### src/rtl/tl_a_repeater.sv
// Single-entry TileLink-UL A-channel repeater: passes requests straight through, or holds one
// beat and replays it for as long as the downstream consumer keeps asserting repeat.
module tl_a_repeater #(
  parameter int ADDR_W = 15,
  parameter int SRC_W  = 5,
  parameter int DATA_W = 32
) (
  input  logic                clock,
  input  logic                reset_n,
  // "repeat" is a reserved word in SystemVerilog, so the replay request carries a suffix.
  input  logic                repeat_i,
  input  logic                enq_valid,
  output logic                enq_ready,
  input  logic [2:0]          enq_opcode,
  input  logic [2:0]          enq_param,
  input  logic [2:0]          enq_size,
  input  logic [SRC_W-1:0]    enq_source,
  input  logic [ADDR_W-1:0]   enq_address,
  input  logic [DATA_W/8-1:0] enq_mask,
  input  logic [DATA_W-1:0]   enq_data,
  input  logic                enq_corrupt,
  output logic                deq_valid,
  input  logic                deq_ready,
  output logic [2:0]          deq_opcode,
  output logic [2:0]          deq_param,
  output logic [2:0]          deq_size,
  output logic [SRC_W-1:0]    deq_source,
  output logic [ADDR_W-1:0]   deq_address,
  output logic [DATA_W/8-1:0] deq_mask,
  output logic [DATA_W-1:0]   deq_data,
  output logic                deq_corrupt,
  output logic                full,
  output logic [DATA_W/8-1:0] saved_mask,
  output logic                repeat_err
);

  localparam int MASK_W = DATA_W / 8;

  typedef enum logic {
    EMPTY = 1'b0,
    HELD  = 1'b1
  } state_e;

  state_e              state_q, state_d;
  logic [2:0]          s_opcode_q, s_param_q, s_size_q;
  logic [SRC_W-1:0]    s_source_q;
  logic [ADDR_W-1:0]   s_address_q;
  logic [MASK_W-1:0]   s_mask_q;
  logic [DATA_W-1:0]   s_data_q;
  logic                s_corrupt_q;
  logic                repeat_err_q, repeat_err_d;

  logic held;
  logic enq_fire;
  logic deq_fire;
  logic capture;

  // Fire terms are built from state directly so no path runs through the output process.
  assign held     = (state_q == HELD);
  assign enq_fire = enq_valid & deq_ready & ~held;
  assign deq_fire = (enq_valid | held) & deq_ready;
  assign capture  = enq_fire & repeat_i;

  always_ff @(posedge clock or negedge reset_n) begin
    if (!reset_n) begin
      state_q      <= EMPTY;
      repeat_err_q <= 1'b0;
    end else begin
      state_q      <= state_d;
      repeat_err_q <= repeat_err_d;
    end
  end

  always_comb begin
    state_d = state_q;
    unique case (state_q)
      EMPTY:   if (capture) state_d = HELD;
      HELD:    if (deq_fire && !repeat_i) state_d = EMPTY;
      default: state_d = EMPTY;
    endcase
  end

  // A repeat is only legal on a full-mask beat; flag partial captures for one cycle.
  assign repeat_err_d = capture & (enq_mask != {MASK_W{1'b1}});

  always_ff @(posedge clock or negedge reset_n) begin
    if (!reset_n) begin
      s_opcode_q  <= '0;
      s_param_q   <= '0;
      s_size_q    <= '0;
      s_source_q  <= '0;
      s_address_q <= '0;
      s_mask_q    <= '0;
      s_data_q    <= '0;
      s_corrupt_q <= 1'b0;
    end else if (capture) begin
      s_opcode_q  <= enq_opcode;
      s_param_q   <= enq_param;
      s_size_q    <= enq_size;
      s_source_q  <= enq_source;
      s_address_q <= enq_address;
      s_mask_q    <= enq_mask;
      s_data_q    <= enq_data;
      s_corrupt_q <= enq_corrupt;
    end
  end

  always_comb begin
    full        = held;
    deq_valid   = enq_valid | held;
    enq_ready   = deq_ready & ~held;
    deq_opcode  = held ? s_opcode_q  : enq_opcode;
    deq_param   = held ? s_param_q   : enq_param;
    deq_size    = held ? s_size_q    : enq_size;
    deq_source  = held ? s_source_q  : enq_source;
    deq_address = held ? s_address_q : enq_address;
    deq_mask    = held ? s_mask_q    : enq_mask;
    deq_data    = held ? s_data_q    : enq_data;
    deq_corrupt = held ? s_corrupt_q : enq_corrupt;
    saved_mask  = held ? s_mask_q    : '0;
    repeat_err  = repeat_err_q;
  end

endmodule

### config.mk
export PLATFORM = ihp-sg13g2
export DESIGN_NAME = tl_a_repeater
export DESIGN_NICKNAME = d
export VERILOG_FILES = /design/src/rtl/tl_a_repeater.sv
export SDC_FILE = /design/constraint.sdc
export NUM_CORES = 1
export LEC_CHECK = 0
export BUFFER_PORTS_ARGS = -buffer_cell sg13g2_buf_1
export CORE_MARGIN = 20
export CORE_UTILIZATION = 35
export DETAILED_ROUTE_END_ITERATION = 10
export PLACE_DENSITY = 0.74
export SLEW_MARGIN = 20
export SYNTH_ARGS = -nofsm -noshare
export SYNTH_HDL_FRONTEND = slang
export SYNTH_SLANG_ARGS = --single-unit
### constraint.sdc
create_clock -name clock -period 0.9 [get_ports clock]
set_clock_uncertainty 0.05 [all_clocks]
set_input_delay 0.135 -clock clock [delete_from_list [all_inputs] [get_ports clock]]
set_output_delay 0.135 -clock clock [all_outputs]
set_load 0.005 [all_outputs]
==> results.cfg, run 1 <==
[sta]
slew_headroom_pct = 90.9
finalHoldViolCount = 0
rsz0062_at_grt = true
timing_max_transition_violations_final = 0
hold-worst-slack_ns = 0.0505
worstMarginPinSlew_ns = 0.229
totalNegativeSetupSlack_ns = -33.50
finalCriticalPeriod_ns = 1.23
post_route_clock_period_utilization_pct = 136
fanout_violations = 1
timing.final.setup_violations = 140
final_worst_setup_slack_ns = -0.327
fmaxAchievable_mhz = 815

[die]
rows = 33
floorplan.die.height_um = 171
die-area_um2 = 29200
nWellTaps = 0
design.core.area_um2 = 16300
ios = 145
chipWidth_um = 171
initial_core_util_pct = 36.8

[cts]
cts.sink_count = 68
h-tree-depth = 4
cts_tree = built
cts.root.buffer_cell = sg13g2_buf_4
cts_buffers = 17
path_clk_slew_ns = 0.03
cts_buffer_depth = 2
insertion_delay_ns = 0.33

[status]
failing_checks = max-fanout violations, negative setup slack
run_status = finished with violations

[setup_path]
crit_family = buffers and inverters
setup.worst_path.class = flip-flop to output pin
worstPathRequired_ns = 0.71
critical-path-slowest-cell = sg13g2_dfrbpq_2
critical_path.max_stage_delay_ns = 0.20
critical_path_depth = 6
critical_path.n_buffers_inverters = 4
worstPathCellList = buf_8, buf_16, buf_16, and2_1, a21o_1, buf_2
cp_data_arrival_time_ns = 1.04
crit_fanout = 7
timing.critical_path.mode_cell = sg13g2_buf_16
worst_setup_path_end_kind = output pin
reg2regPathDepth = 6
start_kind = flip-flop

[synth]
synth_area_leader_cell = sg13g2_dfrbpq_1
postSynthRegisterBits = 68
yosysTopAreaCellShare_pct = 55.5
ys_top_cells_by_area = sg13g2_dfrbpq_1 (56%), sg13g2_mux2_1 (39%), sg13g2_buf_8 (1.2%)
postSynthAreaPerCell_um2 = 26.3
post_synth_num_cell_types = 15
synthesis.instances = 228
synthesis.yosys.warnings = 1
ys_dominant_reg_cell = sg13g2_dfrbpq_1
synth_seq_area_share_pct = 55.5
mappedNetlistArea_um2 = 6000
syn_nets = 299

[routing]
detail_route.wl_per_cell_um = 29.9
metal3_wirelength_um = 6290
drt_iter0_markers = 107
top_layer = Metal4
overall_via_count_from_detail_route = 2753
drt-total-wl_um = 15300
via_per_inst = 5.38
post-route-drc-count = 0
wl_metal2_um = 8830
metal4WireLength_um = 175
antenna_left = 0
dr.pass1.iters = 4

[placed_design]
dpl-instance-area_um2 = 7490
portBuffers = 144
global_placement_routability_congestion = 0.576
dp.final_hpwl_um = 10300

[worst_hold_path]
worst_hold_path.num_cells = 4
worst_hold_path_type = primary input to flip-flop

[finish]
layout.nets = 573
relative_area_change_from_synthesis_to_final_layout_pct = 63.5
design_area_um2 = 9810
filler_cell_count = 759
final_layout_size_suffix_gt1_share_pct = 21.3
insertedDiodeCount = 0

[power_and_ir_drop]
cell_area_power_density_nw_per_um2 = 996
vdd_ir_drop_max_uv = 19300
power_leakage_nw = 519

[global_routing]
grt_remaining_overflow = 0
global_route.usage.total_pct = 6.91
grt_pass1_vias = 2968
grt_antenna_before_repair = 0
first_pass_grt_wire_length_um = 22100
maximum_number_of_pins_on_one_net_before_global_route_repair = 17

[flow_run]
max_cap_violations = 0
-- final cells by class --
class / instances / area [um2] / share of cell area [%]
Clock inverter: 12 / 65.3 / 0.666
Sequential cell: 68 / 3330 / 34.0
Clock buffer: 17 / 392 / 4.00
Multi-Input combinational cell: 143 / 2490 / 25.4
Inverter: 2 / 12.7 / 0.130
Timing Repair Buffer: 270 / 3520 / 35.9
-- state kept, by name, summed over array words and instances (netlist names) --
signal	flops
repeat_err	1
full	1
s_mask_q	4
s_corrupt_q	1
s_data_q	32
s_param_q	3
s_source_q	5
s_address_q	15
s_opcode_q	3
s_size_q	3
-- cell families after synthesis --
logic type             count (synthesis)  share of synthesized area, %
multiplexers                         128                          38.7
flip-flops                            68                          55.5
buffers and inverters                 17                          3.09
AND/OR/NAND/NOR                       10                          1.63
AO/OA/AOI/OAI                          5                          1.03
-- cell usage after synthesis (2+ instances only) --
library cell	instances
sg13g2_inv_1	2
sg13g2_a21o_1	4
sg13g2_buf_1	6
sg13g2_dfrbpq_1	68
sg13g2_buf_8	3
sg13g2_mux2_1	128
sg13g2_buf_2	5
sg13g2_and2_1	5
-- through the flow --
step	cells	setup slack [ns]	power (mW)	util (%)
floorplan	228	-0.0218	6.29	-
global placement	397	-0.157	7.02	46.0
detailed placement	398	-0.190	7.07	46.0
CTS	507	-0.322	9.69	58.9
global route	512	-0.383	10.2	60.2
finish	512	-0.327	9.76	60.2
-- metal layers --
layer	vias to the layer above	track usage, %
Metal2	1269	18.4
Metal1	1448	-
Metal3	36	10.2
Metal4	0	0
Metal5	-	0
-- cells in the final DEF, fill, tap and decap left out --
master	synthesis	layout
sg13g2_a21o_1	4	4
sg13g2_a22oi_1	1	1
sg13g2_and2_1	5	5
sg13g2_buf_1	6	111
sg13g2_buf_16	0	15
sg13g2_buf_2	5	58
sg13g2_buf_4	1	2
sg13g2_buf_8	3	30
sg13g2_dfrbpq_1	68	67
sg13g2_dfrbpq_2	0	1
sg13g2_dlygate4sd3_1	0	71
sg13g2_inv_1	2	13
sg13g2_inv_2	0	1
sg13g2_mux2_1	128	128
sg13g2_nand2_1	1	1
sg13g2_nand4_1	1	1
sg13g2_nor2b_2	0	1
sg13g2_nor3_2	1	1
sg13g2_or2_1	1	1
-- final timing paths --
kind,startpoint,end,slack (ns)
setup / recovery,full,deq_mask[3],-0.33
hold / removal,repeat_i,full,0.05
setup reg to reg,full,s_size_q[0],-0.23
hold reg to reg,s_param_q[0],s_param_q[0],0.27
max in group asynchronous,reset_n,s_opcode_q[2],0.31
min in group asynchronous,reset_n,s_mask_q[2],0.10
-- timing repair --
action                     4_1_cts  5_1_grt
gates resized for setup         60       30
pin swaps                        2        1
cloned                           0        0
hold buffers                    71        0
setup buffers                   10        5
hold endpoints to repair        67        0
setup endpoints to repair      130      140
-- power breakdown --
group	internal (mW)	switching (mW)
Combinational	1.49	0.700
Clock	1.38	0.842
Sequential	5.08	0.274
-- tightest hold or removal path: stages --
cell and delay (ns):
sg13g2_buf_1 0.06, sg13g2_inv_1 0.06, sg13g2_buf_1 0.08, sg13g2_a22oi_1 0.06
Power figures use the tool's default switching activity.
==> inputs of run 2 (changes only) <==
--- a/config.mk
+++ b/config.mk
@@ -7,9 +7,10 @@
 export LEC_CHECK = 0
 export BUFFER_PORTS_ARGS = -buffer_cell sg13g2_buf_1
 export CORE_MARGIN = 20
-export CORE_UTILIZATION = 35
+export CORE_UTILIZATION = 45
 export DETAILED_ROUTE_END_ITERATION = 10
-export PLACE_DENSITY = 0.74
+export MAX_ROUTING_LAYER = Metal4
+export PLACE_DENSITY = 0.89
 export SLEW_MARGIN = 20
 export SYNTH_ARGS = -nofsm -noshare
 export SYNTH_HDL_FRONTEND = slang
==> results.cfg, run 2 (same netlist as run 1, synthesis figures left out) <==
[finish]
layout.nets = 566
relative_area_change_from_synthesis_to_final_layout_pct = 59.7
largest_reg_flops = 32
top_regs = s_data_q x32, s_address_q x15, s_source_q x5
most-common-layout-cells = sg13g2_buf_1 (137), sg13g2_mux2_1 (128), sg13g2_dlygate4sd3_1 (67), sg13g2_dfrbpq_1 (67), sg13g2_buf_8 (41)
layout.cells.most_common = sg13g2_buf_1
insertedDiodeCount = 0
layout.core_utilization_pct = 75.8
final_layout_size_suffix_gt1_share_pct = 15.6
instances_no_fill = 505
largest-register = s_data_q

[power_and_ir_drop]
power_leakage_nw = 304
clkPwrFrac_pct = 23.0
cellInternalPower_mw = 7.87
cell_area_power_density_nw_per_um2 = 1020
vdd_ir_drop_max_uv = 19300
netSwitchingPower_mw = 1.89
power.combinational.fraction_pct = 21.9
report.power.total_mw = 9.76
power_switching_share_pct = 19.4
power_frac_seq_pct = 55.1

[global_routing]
grt_antenna_before_repair = 0
first_pass_grt_wire_length_um = 24100
grt_remaining_overflow = 0
grt_pass1_vias = 3117
maximum_number_of_pins_on_one_net_before_global_route_repair = 17
global_route.usage.total_pct = 12.7

[setup_path]
setup.worst_path.class = flip-flop to output pin
crit_fanout = 8
timing.critical_path.mode_cell = sg13g2_buf_8
setup.reg_to_reg.worst_slack_ns = -0.25
critical-path-slowest-cell = sg13g2_dfrbpq_2
cp_data_arrival_time_ns = 1.00
r2r_end = s_size_q[0]
worstPathRequired_ns = 0.71
reg2regPathDepth = 7
rr_startpoint = full
worstPathCellList = buf_8, buf_8, mux2_1, buf_1
worst_setup_path_end_kind = output pin
start_kind = flip-flop
critical_path.max_stage_delay_ns = 0.21

[cts]
cts_buffer_depth = 2
h-tree-depth = 4
path_clk_slew_ns = 0.03
cts_tree = built
cts.root.buffer_cell = sg13g2_buf_4
insertion_delay_ns = 0.33
cts.sink_count = 68
cts_buffers = 17

[routing]
antenna_left = 0
drt-total-wl_um = 16000
dr.pass1.iters = 4
post-route-drc-count = 0
via_per_inst = 5.58
metal3_wirelength_um = 5760
detail_route.wl_per_cell_um = 31.6
metal4WireLength_um = 382
overall_via_count_from_detail_route = 2816
drt_iter0_markers = 155
wl_metal2_um = 9830

[sta]
fmaxAchievable_mhz = 845
finalCriticalPeriod_ns = 1.18
rsz0062_at_grt = true
final_worst_setup_slack_ns = -0.283
slew_headroom_pct = 92.5
post_route_clock_period_utilization_pct = 131
finalHoldViolCount = 0
worstMarginPinSlew_ns = 0.187
timing_max_transition_violations_final = 0
timing.final.setup_violations = 140
totalNegativeSetupSlack_ns = -31.66
fanout_violations = 1

[placed_design]
portBuffers = 144
global_placement_routability_congestion = 0.685
cells_after_dpl = 401
dp.final_hpwl_um = 11000

[worst_hold_path]
worstHoldStart = enq_mask[2]
worst_hold_path.num_cells = 3
worst_hold_path_type = primary input to flip-flop
worst_hold_path.endpoint = repeat_err

[die]
design.core.area_um2 = 12600
die-area_um2 = 24200
floorplan.die.height_um = 155
chipWidth_um = 155
nWellTaps = 0
initial_core_util_pct = 47.5
rows = 29
ios = 145

[flow_run]
max_cap_violations = 0

[status]
run_status = finished with violations
failing_checks = max-fanout violations, negative setup slack
## run 2: cell type report
class	instances	area [um2]
flip-flops and latches	68	3330
repair buffers	263	3290
fillers	458	3050
multi-input cells	143	2480
clock buffers	17	392
clock inverters	12	65.3
inverters	2	12.7
## run 2: worst max path at each step
stage	slack, ns	depth (start not counted)	from	to
2_1_floorplan	-0.02	5	full	s_data_q[10]
3_3_place_gp	-0.14	6	enq_valid	s_mask_q[3]
3_5_place_dp	-0.18	6	enq_valid	s_mask_q[0]
4_1_cts	-0.29	4	full	deq_source[4]
5_1_grt	-0.34	4	full	deq_param[0]
6_report	-0.28	4	full	deq_data[0]
## run 2: power by group through the flow
stage	clock network, mW	registers [mW]	logic [mW]
2_1_floorplan	0	5.28	1.01
3_3_place_gp	0	5.36	1.67
5_1_grt	2.41	5.43	2.29
3_5_place_dp	0	5.38	1.75
4_1_cts	2.27	5.36	2.08
6_report	2.24	5.38	2.13
## run 2: per-layer routing
metal,vias to the layer above,part of all wire (%),global-route usage (%)
Metal2,1329,62,26.8
Metal5,-,0,-
Metal1,1429,-,-
Metal4,0,2.4,0.153
Metal3,58,36,11.5
## run 2: repair_timing
action / CTS / global route
gates resized for setup: 46 / 5
endpoints found under the hold margin: 67 / 0
hold buffers: 67 / 0
pin swaps: 0 / 0
setup buffers: 8 / 0
setup endpoints to repair: 131 / 140
## run 2: critical path, delay by kind of cell (launching register included)
kind	cells	cell delay (ns)
buffers and inverters	3	0.29
muxes	1	0.17
DFF	1	0.21
## run 2: stage by stage
step	instance area [um2]	hold slack [ns]	worst slack, ns
2_1_floorplan	6010	0.165	-0.0218
3_3_place_gp	7670	0.258	-0.144
3_5_place_dp	7670	0.259	-0.175
4_1_cts	9520	0.00925	-0.289
5_1_grt	9580	0.0245	-0.339
6_report	9580	0.0227	-0.283
